**src/rtl/pipe_ctrl_pkg.sv**
```systemverilog
// Shared types and constants for the pipeline hazard controller (package all_pkgs).
package all_pkgs;

    typedef enum logic [1:0] {
        RST_FLUSH = 2'd0,
        RUN       = 2'd1,
        MEM_WAIT  = 2'd2
    } pipe_ctrl_state_t;

    localparam logic [4:0] REG_X0 = 5'd0;

endpackage

```
**src/rtl/pipe_ctrl_hazard_cmp.sv**
```systemverilog
// Load-use comparator: flags an ID source that depends on a load still in EX.
module hazard_cmp
    import all_pkgs::*;
(
    input  logic [4:0] i_id_rs1,
    input  logic [4:0] i_id_rs2,
    input  logic       i_id_use_rs1,
    input  logic       i_id_use_rs2,
    input  logic [4:0] i_ex_rd,
    input  logic       i_ex_reg_wr_en,
    input  logic       i_ex_mem_to_reg,
    output logic       o_load_use
);

    logic w_rs1_hit;
    logic w_rs2_hit;

    assign w_rs1_hit = i_id_use_rs1 && (i_id_rs1 == i_ex_rd);
    assign w_rs2_hit = i_id_use_rs2 && (i_id_rs2 == i_ex_rd);

    // x0 is hardwired to zero, so a load targeting it never creates a dependency.
    assign o_load_use = i_ex_mem_to_reg && i_ex_reg_wr_en && (i_ex_rd != REG_X0)
                        && (w_rs1_hit || w_rs2_hit);

endmodule

```
**src/rtl/pipe_ctrl.sv**
```systemverilog
// Pipeline hazard controller: reset flush, memory-wait stall, branch redirect, load-use stall.
// Optional performance counters (stall_cnt, flush_cnt) are built when PIPE_CTRL_PERF_EN is defined.
module pipe_ctrl
    import all_pkgs::*;
#(
    parameter int unsigned RST_FLUSH_CYC = 2
) (
    input  logic             clk,
    input  logic             rst_n,
    input  logic [4:0]       id_rs1,
    input  logic [4:0]       id_rs2,
    input  logic             id_use_rs1,
    input  logic             id_use_rs2,
    input  logic [4:0]       ex_rd,
    input  logic             ex_reg_wr_en,
    input  logic             ex_mem_to_reg,
    input  logic             br_taken,
    input  logic             mem_busy,
    output logic             pc_stall,
    output logic             if_id_stall,
    output logic             if_id_flush,
    output logic             id_ex_stall,
    output logic             id_ex_flush,
    output logic             ex_mem_stall,
    output logic             redirect,
`ifdef PIPE_CTRL_PERF_EN
    output logic [31:0]      stall_cnt,
    output logic [31:0]      flush_cnt,
`endif
    output pipe_ctrl_state_t o_dbg_state
);

    localparam logic [3:0] CNT_INIT = 4'(RST_FLUSH_CYC - 1);

    pipe_ctrl_state_t r_state;
    pipe_ctrl_state_t w_next_state;
    logic [3:0]       r_cnt;
    logic [3:0]       w_cnt_nxt;
    logic             r_pend;
    logic             w_pend_nxt;
    logic             w_load_use;

    hazard_cmp u_hazard_cmp (
        .i_id_rs1        (id_rs1),
        .i_id_rs2        (id_rs2),
        .i_id_use_rs1    (id_use_rs1),
        .i_id_use_rs2    (id_use_rs2),
        .i_ex_rd         (ex_rd),
        .i_ex_reg_wr_en  (ex_reg_wr_en),
        .i_ex_mem_to_reg (ex_mem_to_reg),
        .o_load_use      (w_load_use)
    );

    always_ff @(posedge clk or negedge rst_n) begin
        if (!rst_n) begin
            r_state <= RST_FLUSH;
            r_cnt   <= CNT_INIT;
            r_pend  <= 1'b0;
        end else begin
            r_state <= w_next_state;
            r_cnt   <= w_cnt_nxt;
            r_pend  <= w_pend_nxt;
        end
    end

    always_comb begin
        pc_stall     = 1'b0;
        if_id_stall  = 1'b0;
        if_id_flush  = 1'b0;
        id_ex_stall  = 1'b0;
        id_ex_flush  = 1'b0;
        ex_mem_stall = 1'b0;
        redirect     = 1'b0;
        w_next_state = r_state;
        w_cnt_nxt    = r_cnt;
        w_pend_nxt   = r_pend;
        case (r_state)
            RST_FLUSH: begin
                pc_stall    = 1'b1;
                if_id_flush = 1'b1;
                id_ex_flush = 1'b1;
                if (r_cnt == 4'd0) begin
                    w_next_state = RUN;
                end else begin
                    w_cnt_nxt = r_cnt - 4'd1;
                end
            end
            // The first MEM_WAIT cycle with mem_busy low already acts as RUN,
            // so a held branch redirects with no extra bubble.
            RUN, MEM_WAIT: begin
                if (mem_busy) begin
                    pc_stall     = 1'b1;
                    if_id_stall  = 1'b1;
                    id_ex_stall  = 1'b1;
                    ex_mem_stall = 1'b1;
                    w_next_state = MEM_WAIT;
                    if (br_taken) begin
                        w_pend_nxt = 1'b1;
                    end
                end else begin
                    w_next_state = RUN;
                    if (br_taken || r_pend) begin
                        redirect    = 1'b1;
                        if_id_flush = 1'b1;
                        id_ex_flush = 1'b1;
                        w_pend_nxt  = 1'b0;
                    end else if (w_load_use) begin
                        pc_stall    = 1'b1;
                        if_id_stall = 1'b1;
                        id_ex_flush = 1'b1;
                    end
                end
            end
            default: begin
                w_next_state = RST_FLUSH;
            end
        endcase
    end

    assign o_dbg_state = r_state;

`ifdef PIPE_CTRL_PERF_EN
    always_ff @(posedge clk or negedge rst_n) begin
        if (!rst_n) begin
            stall_cnt <= 32'd0;
            flush_cnt <= 32'd0;
        end else begin
            if ((r_state != RST_FLUSH) && pc_stall) begin
                stall_cnt <= stall_cnt + 32'd1;
            end
            if (redirect) begin
                flush_cnt <= flush_cnt + 32'd1;
            end
        end
    end
`endif

endmodule

```
**config.mk**
```make
export PLATFORM = ihp-sg13g2
export DESIGN_NAME = pipe_ctrl
export DESIGN_NICKNAME = d
export VERILOG_FILES = /design/src/rtl/pipe_ctrl_pkg.sv /design/src/rtl/pipe_ctrl_hazard_cmp.sv /design/src/rtl/pipe_ctrl.sv
export SDC_FILE = /design/constraint.sdc
export NUM_CORES = 1
export LEC_CHECK = 0
export ABC_AREA = 1
export BUFFER_PORTS_ARGS = -buffer_cell sg13g2_buf_2
export CAP_MARGIN = 25
export CORE_AREA = 17 17 80 83
export CTS_CLUSTER_DIAMETER = 40
export DETAILED_ROUTE_END_ITERATION = 6
export DIE_AREA = 0 0 97 100
export PLACE_DENSITY = 0.54
export SYNTH_ARGS = -nofsm -noshare
export SYNTH_HDL_FRONTEND = slang
export SYNTH_SLANG_ARGS = --single-unit
```
**constraint.sdc**
```tcl
create_clock -name clk -period 0.8 [get_ports clk]
set_input_delay 0.08 -clock clk [delete_from_list [all_inputs] [get_ports clk]]
set_output_delay 0.08 -clock clk [all_outputs]
set_load 0.02 [all_outputs]
```
**Word level (Yosys, flattened, before mapping)**

Index checks and enable logic that the tools add are counted.

- Add/subtract/negate cells: 1
- Eq/ne operators: 6
- Muxes and demuxes: 20
- Bitwise logic cells: 1
- Reduce and logical (&&, ||, !) cells: 14

Operators by type and width:

| cell | number |
|---|---|
| two-way mux 1 bit | 14 |
| equality test 5 bit | 2 |
| case mux 1 bit (2 select lines) | 3 |
| logical AND 1 bit | 5 |
| nonzero test 5 bit | 1 |
| logical NOT 4 bit | 1 |
| two-way mux 2 bit | 2 |
| != test 2 bit, second input constant | 2 |
| case mux 2 bit (2 select lines) | 1 |
| subtractor 4 x 1 -> 4 bit, second input constant | 1 |
| AND reduction 3 bit | 1 |
| equality test 2 x 1 -> 1 bit, second input constant | 1 |
| equality test 2 bit, second input constant | 1 |
| logical NOT 2 bit | 1 |
| logical OR 1 bit | 2 |
| AND reduction 2 bit | 1 |
| nonzero test 2 bit | 1 |
| OR reduction 2 bit | 1 |
| inverter 1 bit | 1 |

- Register bits: 7
- Output and inout bits: 9
- Logic and storage cells: 45

**Longest topological paths before layout**

Gate-level depths: netlist of run 1.

- Depth after elaboration: 8
- Mapped depth: 8
- Mapped depth without buffers: 8

**Hierarchy**

A second synthesis of run 1 with hierarchy kept.

- Cells, all modules: 85
- Area total of the unflattened synthesis: 1075.9 µm²

By module, submodules not included:

| module | instances | cells each | area an instance (µm²) | seq. area each (µm²) |
|---|---|---|---|---|
| pipe_ctrl | 1 | 47 | 707.6 | 342.9 |
| hazard_cmp | 1 | 38 | 368.3 | 0.0 |

**Worst setup path before layout of run 1**

No wires, ideal clock.

- Path type: register to output
- From: register r_state[1] (netlist: o_dbg_state[1])
- To: output id_ex_stall
- Data arrival time: 0.803 ns
- Setup slack: -0.083 ns
- Stages on the path, launching flop included: 8
- Path buffers: 1
- Cells stage by stage: dfrbpq_1 nor2_2 inv_2 nand2_2 inv_1 nand2_1 inv_1 buf_1

- Longest elaborated chain between the ends: 3

RTL lines:

| what | RTL line | text |
|---|---|---|
| from (decl) | pipe_ctrl.sv:35 | `pipe_ctrl_state_t r_state;` |
| from (signal assigned) | pipe_ctrl.sv:60 | `r_state <= w_next_state;` |
| equality test 2 x 1 -> 1 bit or equality test 2 bit (tied branches) | -- |  |
| OR reduction 2 bit * | -- |  |
| two-way mux 1 bit * | -- |  |
| to (decl) | pipe_ctrl.sv:22 | `output logic id_ex_stall,` |

Every way passes the cells marked *; elsewhere a longest branch is shown, timed or not.

**Worst setup path after layout of run 1**

- From: register r_state[1] (netlist: o_dbg_state[1])
- To: output ex_mem_stall

- Longest elaborated chain between the ends: 3

RTL lines:

| what | RTL line | text |
|---|---|---|
| equality test 2 x 1 -> 1 bit or equality test 2 bit (tied branches) | pipe_ctrl.sv:77 | `case (r_state)` |
| OR reduction 2 bit * | pipe_ctrl.sv:77 |  |
| two-way mux 1 bit * | pipe_ctrl.sv:77 |  |
| to (decl) | pipe_ctrl.sv:24 | `output logic ex_mem_stall,` |

Marks and branches as above.

==> results.yml, run 1 <==
global_route:
  grt.overflow.total: 0
  grt_usage_pct: 3.67
  antenna_found_initial: 0
  grt_max_degree: 8
  grt_pass1_wl_um: 3830
  grt_pass1_vias: 707
status:
  status: "complete, but fails checks"
  violations: "negative setup slack"
cts:
  cts_root_buf: "buf_2"
  cts.hold.buffers_added: 0
  cts_max_level: 1
  cts_made_buffers: 3
  cts_buffer_depth: 2
  cts_tree: "done"
  clock_latency_ns: 0.15
  cts.sinks: 7
  path_clk_slew_ns: 0.05
setup_path:
  cp_max_fo: 4
  worstPathArrival_ns: 0.84
  start_kind: "flip-flop"
  worstPathCellList: "nor2_2, inv_2, nand2_2, buf_1, inv_2, nand2_2, buf_4, inv_4, buf_8"
  required_ns: 0.72
  crit_path_max_incr_delay_ns: 0.20
  slowest_stage: "dfrbpq_2"
  criticalPathCategory: "flip-flop to output port"
  cp-end-kind: "output port"
floorplan:
  die_h_um: 100
  rows: 16
  die-area_sq_um: 9700
  num_tap_cells: 0
  ios: 32
  fp.dieW_um: 97
  initial_utilization_pct: 26.8
  design.core.area_sq_um: 3770
flow_run:
  cap_viol_max_count: 0
pwr:
  p_leak_nw: 145
  powerDensity_nw_per_um2: 1310
  irDropWorstVdd_mv: 5.86
hold_path:
  min_path_type: "input pin to asynchronous set/reset pin"
drt:
  top_layer: "Metal4"
  ant_nets: 0
  viasPerCell: 4.62
  dr_wl_metal3_um: 914
  first_pass_iters: 2
  drc: 0
  vias: 624
  wl_metal4_um: 5
  drtIter0Drc: 20
  wl_um: 2420
  wl_per_cell_um: 17.9
  wl_metal2_um: 1500
logic_synthesis:
  synth-seq-cells: 7
  synthesis.nets: 106
  syn_inst: 83
  synth_area_per_cell_sq_um: 12.2
  yosysWarnings: 1
  synthesis.area_sq_um: 1010
  synth_cell_type_count: 16
  ys_seq_area_share_pct: 33.9
sta:
  final-setup-viol-count: 8
  fmax_mhz: 1080
  fin_crit_ns: 0.925
  drv_fanout: 0
  worst_pin_slew_ns: 0.102
  grt_setup_unrepaired: "yes"
  layout_setup_ws_ns: -0.125
  whs_ns: 0.172
  relSlewSlack_pct: 95.9
  slew_violations: 0
  hold_viol_final: 0
  finClkSkew_ns: 0.00118
  timing.final.crit_share_pct: 116
place:
  dp_slack_ns: -0.0317
  place.gp.congestion: 0.474
  hpwlAfterDp_um: 2050
  placedCellCount: 123
  portBuffers: 31
final_layout:
  fin_cells: 135
  area_delta_synth_final_pct: 54.9
  diodes: 0
  final_util_pct: 41.5
  regArea_sq_um: 348
  multi_input_area_sq_um: 575
  drive_gt1_share_pct: 51.1
  nNetsFinal: 159
  num-fill-cells: 261
[per-layer routing]
layer,GRT usage [%],vias to the layer above
Metal1,-,354
Metal2,9.75,266
Metal3,5.55,4
Metal4,0,0
Metal5,0,-
[cells in the mapped netlist (all sizes together)]
master / count / area [sq um]
nand2: 20 / 171
a21oi: 2 / 18.1
nor2b: 2 / 18.1
xnor2: 2 / 29.0
buf: 1 / 7.26
o21ai: 2 / 18.1
nand3: 5 / 45.4
nand2b: 2 / 18.1
nor3: 2 / 18.1
inv: 16 / 103
xor2: 6 / 87.1
nor2: 16 / 134
dfrbpq: 7 / 343
[power by group]
part	switching (W)	internal, W
clock	0.0000796	0.0000777
combinational	0.000577	0.000607
sequential	0.0000446	0.000658
total	0.000701	0.00134
[final cells by class]
type	instances	share of cell area, %
Timing Repair Buffer	49	31.7
Multi-Input combinational cell	59	36.7
Clock inverter	1	0.348
Clock buffer	3	1.74
Sequential cell	7	22.2
Inverter	16	7.18
[layout by cell type (no fill, tap or decap), types with 2 or more instances in the layout]
cell / instances
dfrbpq_2: 3
dfrbpq_1: 4
nand2_1: 12
nand2_2: 8
xor2_1: 6
buf_1: 14
nor3_1: 2
buf_8: 5
xnor2_1: 2
buf_2: 32
nor2_2: 6
nor2_1: 10
inv_1: 5
nor2b_1: 2
inv_2: 11
o21ai_1: 2
nand3_1: 5
[worst max-delay path, delay by kind of cell, from the launching register on]
family,cells,cell delay (ns)
simple gates,3,0.15
flops,1,0.20
buf+inv,6,0.35
[path summary, 6_finish.rpt]
path	endpoint	slack, ns	cells past startpoint	start
worst max-delay path	ex_mem_stall	-0.12	9	o_dbg_state[1]
worst min-delay path	o_dbg_state[0]	0.17	1	rst_n
worst max register to register	o_dbg_state[1]	-0.09	11	o_dbg_state[1]
worst min register to register	r_cnt[1]	0.28	1	r_cnt[1]
max in group asynchronous	o_dbg_state[1]	0.61	1	rst_n
min in group clk	r_pend	0.23	4	br_taken
[sequential cells by signal, indices dropped and copies added, names as in the netlist]
register / cells
o_dbg_state: 2
r_cnt: 4
r_pend: 1
[what timing repair did]
item                                    CTS  global route
setup buffers                             9             4
pin swaps                                 4             6
endpoints found under the setup margin    7            11
resized for setup                         6             8
[logic make-up after synthesis]
| logic type | count (synthesis) | share of synthesized area, % |
|---|---|---|
| DFF | 7 | 33.9 |
| buffers and inverters | 17 | 11.0 |
| and+or+nand+nor | 47 | 40.0 |
| xor gates and xnor gates | 8 | 11.5 |
| AOI/OAI and AO/OA | 4 | 3.59 |
[through the flow]
| stage | area (sq um) | total power [W] | setup TNS, ns |
|---|---|---|---|
| global route | 1570 | 0.00218 | -1.51 |
| finish | 1570 | 0.00204 | -0.882 |
| detailed placement | 1360 | 0.00158 | -0.0700 |
| floorplan | 1020 | 0.00123 | -0.0178 |
| CTS | 1540 | 0.00199 | -0.877 |
| global placement | 1360 | 0.00158 | -0.0990 |
No activity file was read; power rests on OpenSTA's default activity.
==> inputs of run 2 (changes only) <==
ABC_AREA = unset   (was 1)
PLACE_DENSITY = 0.53   (was 0.54)
==> run 2 against run 1 <==
The run still ends with negative setup slack unresolved. Fmax is 4.3% lower. Power down 0.64%. Register-to-register slack improved by 0.09 ns. Design area rose by 10%. Clock skew increased by 0.0075 ns. Sequential power down 12%. Area after synthesis down 0.54%. Non-clock buffer count rose by 3. Critical path type unchanged. Highest routed layer unchanged.
==> results.yml, run 2 <==
sta:
  tns_ns: -1.00
  grt_setup_unrepaired: "yes"
  final-setup-viol-count: 7
  drv_fanout: 0
  fmax_mhz: 1040
  finClkSkew_ns: 0.00863
  layout_setup_ws_ns: -0.166
  hold_viol_final: 0
  timing.final.crit_share_pct: 121
  worst_pin_slew_ns: 0.126
  relSlewSlack_pct: 95.0
  fin_crit_ns: 0.966
  slew_violations: 0
floorplan:
  ios: 32
  design.core.area_sq_um: 3770
  die_h_um: 100
  fp.dieW_um: 97
  die-area_sq_um: 9700
  initial_utilization_pct: 26.6
  rows: 16
  num_tap_cells: 0
cts:
  path_clk_slew_ns: 0.05
  cts_max_level: 1
  cts.sinks: 7
  cts_buffer_depth: 2
  cts.hold.buffers_added: 0
  cts_tree: "done"
  clock_latency_ns: 0.15
  cts_root_buf: "buf_2"
  cts_made_buffers: 3
global_route:
  grt_max_degree: 8
  grt_pass1_vias: 698
  antenna_found_initial: 0
  grt_pass1_wl_um: 4160
  grt_usage_pct: 4.02
  grt.overflow.total: 0
logic_synthesis:
  synth_cell_type_count: 23
  yosys.area.top_type: "dfrbpq_1"
  synthesis.nets: 90
  synth.most_common_cell: "xor2_1"
  synth-seq-cells: 7
  synth_area_per_cell_sq_um: 15.0
  synth_top_area_share_pct: 34.1
  ys_top_cells_by_area: "dfrbpq_1 (34%), xor2_1 (13%), a21oi_1 (7.2%)"
  syn_inst: 67
  synth_common_cells: "xor2_1 (9), a21oi_1 (8), dfrbpq_1 (7), nor2_1 (7), nand3b_1 (5)"
  yosysWarnings: 1
  synth_flop_cell: "dfrbpq_1"
  synthesis.area_sq_um: 1010
  ys_seq_area_share_pct: 34.1
flow_run:
  cap_viol_max_count: 0
final_layout:
  area_delta_synth_final_pct: 71.3
  mostFrequentLayoutCell: "buf_2"
  regMostFlops: "r_cnt"
  final_area_sq_um: 1720
  nNetsFinal: 146
  diodes: 0
  num-fill-cells: 240
  final_cell_mix: "buf_2 (27), buf_1 (16), buf_8 (11)"
  largest_reg_flops: 4
  drive_gt1_share_pct: 50.0
drt:
  ant_nets: 0
  wl_per_cell_um: 21.6
  wl_um: 2630
  drc: 0
  first_pass_iters: 4
  drtIter0Drc: 24
  viasPerCell: 4.84
  vias: 591
pwr:
  irDropWorstVdd_mv: 5.14
  p_leak_nw: 142
  powerDensity_nw_per_um2: 1180
setup_path:
  cp-end-kind: "output port"
  required_ns: 0.72
  start_kind: "flip-flop"
  startpoint: "o_dbg_state[0]"
  reg2reg_from: "o_dbg_state[0]"
  worstPathArrival_ns: 0.89
  criticalPathCategory: "flip-flop to output port"
  cp_max_fo: 4
status:
  status: "complete, but fails checks"
  violations: "negative setup slack"
place:
  place.gp.congestion: 0.558
  portBuffers: 31
  hpwlAfterDp_um: 2060
  dpl_cell_area_sq_um: 1390
hold_path:
  hold_start: "br_taken"
  min_path_type: "input pin to flip-flop"
## run 2: cell count changes after synthesis, moves of 2 or more
| cell | delta |
|---|---|
| nand2_1 | -9 |
| inv_2 | -7 |
| nand2_2 | -7 |
| a21oi_1 | +6 |
| inv_1 | -5 |
| nand3_1 | -5 |
| nand3b_1 | +5 |
| nor2_1 | -4 |
| nor2_2 | -3 |
| nor4_2 | +3 |
| xor2_1 | +3 |
| and2_1 | +2 |
| nand2b_1 | -2 |
| or2_1 | +2 |
## run 2: area by class of cell
cell class,count,area (sq um),area share (%)
clock buffer,3,27.2,1.58
clock inverter,1,5.44,0.316
inverter,4,25.4,1.48
multi-input combinational,55,677,39.3
sequential,7,348,20.2
timing repair buffer,52,639,37.1
## run 2: path summary, 6_finish.rpt
| kind | depth (start not counted) | end | slack (ns) |
|---|---|---|---|
| worst min-delay path | 3 | r_pend | 0.12 |
| worst max-delay path | 6 | id_ex_flush | -0.17 |
| worst max register to register | 6 | o_dbg_state[1] | 0 |
| worst min register to register | 2 | r_pend | 0.28 |
| min in group asynchronous | 1 | o_dbg_state[0] | 0.17 |
| max in group asynchronous | 1 | r_pend | 0.60 |
## run 2: stage by stage
| step | hold slack [ns] | util [%] | total power [W] | cells | setup slack [ns] |
|---|---|---|---|---|---|
| 6_report | 0.118 | 45.6 | 0.00203 | 122 | -0.166 |
| 5_1_grt | 0.107 | 45.6 | 0.00218 | 122 | -0.272 |
| 4_1_cts | 0.124 | 42.4 | 0.00191 | 120 | -0.170 |
| 3_5_place_dp | 0.278 | 36.8 | 0.00151 | 111 | -0.153 |
| 3_3_place_gp | 0.280 | 36.8 | 0.00150 | 111 | -0.141 |
| 2_1_floorplan | 0.177 | - | 0.00111 | 67 | -0.225 |
## run 2: critical path, cell delays in order (launching register included)
cell and delay [ns]:
dfrbpq_2 0.21, xor2_1 0.14, inv_2 0.05, nor3_2 0.08, or2_1 0.10, or2_1 0.08
buf_8 0.08
## run 2: cells by family after synthesis
family                 count (synthesis)  synth area share, %
AND/OR/NAND/NOR                       31                 33.0
AO/OA/AOI/OAI                         12                 11.9
XOR/XNOR                              11                 15.9
flip-flops                             7                 34.1
buffers and inverters                  5                 3.25
multiplexers                           1                 1.81
## run 2: where the power goes
| part | switching, W | internal, W |
|---|---|---|
| registers | 0.0000391 | 0.000581 |
| clock network | 0.0000787 | 0.0000777 |
| logic | 0.000575 | 0.000680 |
| total | 0.000692 | 0.00134 |
## run 2: repair_timing
action / in CTS / in global routing
resized for setup: 12 / 14
setup buffers: 6 / 4
pin swaps: 8 / 9
hold endpoints to repair: 0 / 0
setup endpoints to repair: 7 / 11
## run 2: per-layer routing
layer	up-vias	track usage [%]	wire, um	share of wire, %
Metal2	245	9.64	1380	52
Metal4	0	0	14	0.53
Metal5	-	0	0	0
Metal3	4	6.84	1240	47
Metal1	342	-	-	-
==> inputs of run 3 (changes only) <==
ABC_CLOCK_PERIOD_IN_PS = 800   (was unset)
PLACE_DENSITY = unset   (was 0.53)
PLACE_DENSITY_LB_ADDON = 0.2   (was unset)
==> run 3 against run 2 <==
Routed wire length down 5.9%. Design area shrank 2.5%. Sequential power is 2% lower. Global-route usage hardly changed. Fmax is 0.96% higher. Power fell by 2.1%. Critical path depth stayed put. Flip-flop and latch count unchanged. Core utilization down 1.2 points. Setup slack better by 0.0092 ns. The run still ends with negative setup slack unresolved. Highest routed layer unchanged.
==> results.yml, run 3 (synthesis gave the netlist of run 2 again) <==
global_route:
  grt.overflow.total: 0
  gr-usage-metal4_pct: 0
  metal3_usage_pct: 5.47
  grt_pass1_wl_um: 4080
  grt_max_degree: 8
  metal2_usage_pct: 11.5
  grt_usage_pct: 4.01
  grt_pass1_vias: 650
  busiest_layer: "Metal2"
  antenna_found_initial: 0
sta:
  relSlewSlack_pct: 94.5
  hold_viol_final: 0
  finClkSkew_ns: 0.00609
  layout_setup_ws_ns: -0.157
  slew_violations: 0
  timing.final.crit_share_pct: 120
  worst_pin_slew_ns: 0.138
  final-setup-viol-count: 8
  fin_crit_ns: 0.957
  grt_setup_unrepaired: "yes"
  fmax_mhz: 1050
  drv_fanout: 0
setup_path:
  start_kind: "flip-flop"
  cp-end-kind: "output port"
  cp_max_fo: 3
  cpMostUsedCell: "or2_1"
  criticalPathCategory: "flip-flop to output port"
  worstPathCellList: "xor2_1, inv_2, nor3_2, or2_1, or2_1, buf_8"
  r2r_slack_ns: -0.12
  worstPathArrival_ns: 0.88
  crit_path_max_incr_delay_ns: 0.20
  reg2reg_depth: 8
  critPathBufInv: 2
  required_ns: 0.72
  crit_family: "simple AND/OR/NAND/NOR gates"
  reg2reg_from: "o_dbg_state[0]"
  slowest_stage: "dfrbpq_2"
  timing.rr.end: "r_pend"
final_layout:
  num-fill-cells: 253
  nNetsFinal: 145
  regMostFlops: "r_cnt"
  largest_reg_flops: 4
  final_cell_mix: "buf_2 (30), buf_1 (14), xor2_1 (9), buf_8 (9), a21oi_1 (6)"
  drive_gt1_share_pct: 48.8
  area_delta_synth_final_pct: 67.0
  diodes: 0
  mostFrequentLayoutCell: "buf_2"
floorplan:
  fp.dieW_um: 97
  die_h_um: 100
  design.core.area_sq_um: 3770
  die-area_sq_um: 9700
  ios: 32
  initial_utilization_pct: 26.6
  num_tap_cells: 0
  rows: 16
cts:
  cts.sinks: 7
  clock_latency_ns: 0.15
  cts_made_buffers: 3
  cts_tree: "done"
  cts_max_level: 1
  cts.hold.buffers_added: 0
  cts_buffer_depth: 2
  cts_root_buf: "buf_2"
  path_clk_slew_ns: 0.04
place:
  dp_slack_ns: -0.165
  hpwlAfterDp_um: 2000
  portBuffers: 31
  place.gp.congestion: 0.548
drt:
  drtIter0Drc: 33
  first_pass_iters: 4
  wl_um: 2480
  vias: 556
  drc: 0
  viasPerCell: 4.60
  ant_nets: 0
  wl_per_cell_um: 20.5
hold_path:
  min_to: "r_pend"
  min_path_type: "input pin to flip-flop"
  holdPathStages: 3
  hold_start: "br_taken"
pwr:
  irDropWorstVdd_mv: 6.44
  power_w: 0.00199
  powerDensity_nw_per_um2: 1180
  p_leak_nw: 140
status:
  violations: "negative setup slack"
  status: "complete, but fails checks"
flow_run:
  cap_viol_max_count: 0
[run 3: worst register-to-register path: cells and delay by family, from the launching register on]
family                    cells  stage delay [ns]
DFF                           1             0.20
AOI/OAI and AO/OA             2             0.10
buffers and inverters         5             0.35
xor gates and xnor gates      1             0.15
[run 3: cell type report]
cell class / count / area (sq um) / area share, %
Multi-Input combinational cell: 55 / 670 / 39.9
Timing Repair Buffer: 51 / 604 / 36.0
Sequential cell: 7 / 347 / 20.6
Clock buffer: 3 / 27.2 / 1.62
Inverter: 4 / 25.4 / 1.51
Clock inverter: 1 / 5.44 / 0.324
[run 3: report_power, final]
part	total (W)	internal (W)	switching, W
clock network	0.000160	0.0000778	0.0000823
registers	0.000610	0.000576	0.0000341
logic	0.00122	0.000659	0.000558
[run 3: layer usage]
layer,part of all wire [%],wire [um]
Metal2,60,1490
Metal3,39,964
Metal4,0.81,20
Metal5,0,0
[run 3: how the worst max path moves through the flow]
stage	start	slack [ns]	depth (start not counted)	to
global placement	ex_rd[4]	-0.14	7	if_id_stall
detailed placement	ex_rd[1]	-0.17	7	if_id_stall
global route	o_dbg_state[0]	-0.25	6	id_ex_flush
floorplan	o_dbg_state[0]	-0.22	5	id_ex_flush
CTS	o_dbg_state[1]	-0.18	9	r_pend
finish	o_dbg_state[0]	-0.16	6	id_ex_flush
[run 3: repair_timing]
action / 4_1_cts / 5_1_grt
pin swaps: 10 / 6
setup buffers: 9 / 0
setup endpoints to repair: 7 / 12
resized for setup: 14 / 9
[run 3: per-stage QoR]
stage	util, %	cell area, sq um	cells	hold WS (ns)	setup TNS, ns
3_3_place_gp	36.5	1380	110	0.273	-0.356
2_1_floorplan	-	1010	67	0.177	-0.387
6_report	44.5	1680	121	0.128	-0.933
4_1_cts	43.7	1650	122	0.129	-1.08
5_1_grt	44.5	1680	121	0.123	-1.60
3_5_place_dp	36.5	1380	110	0.279	-0.375
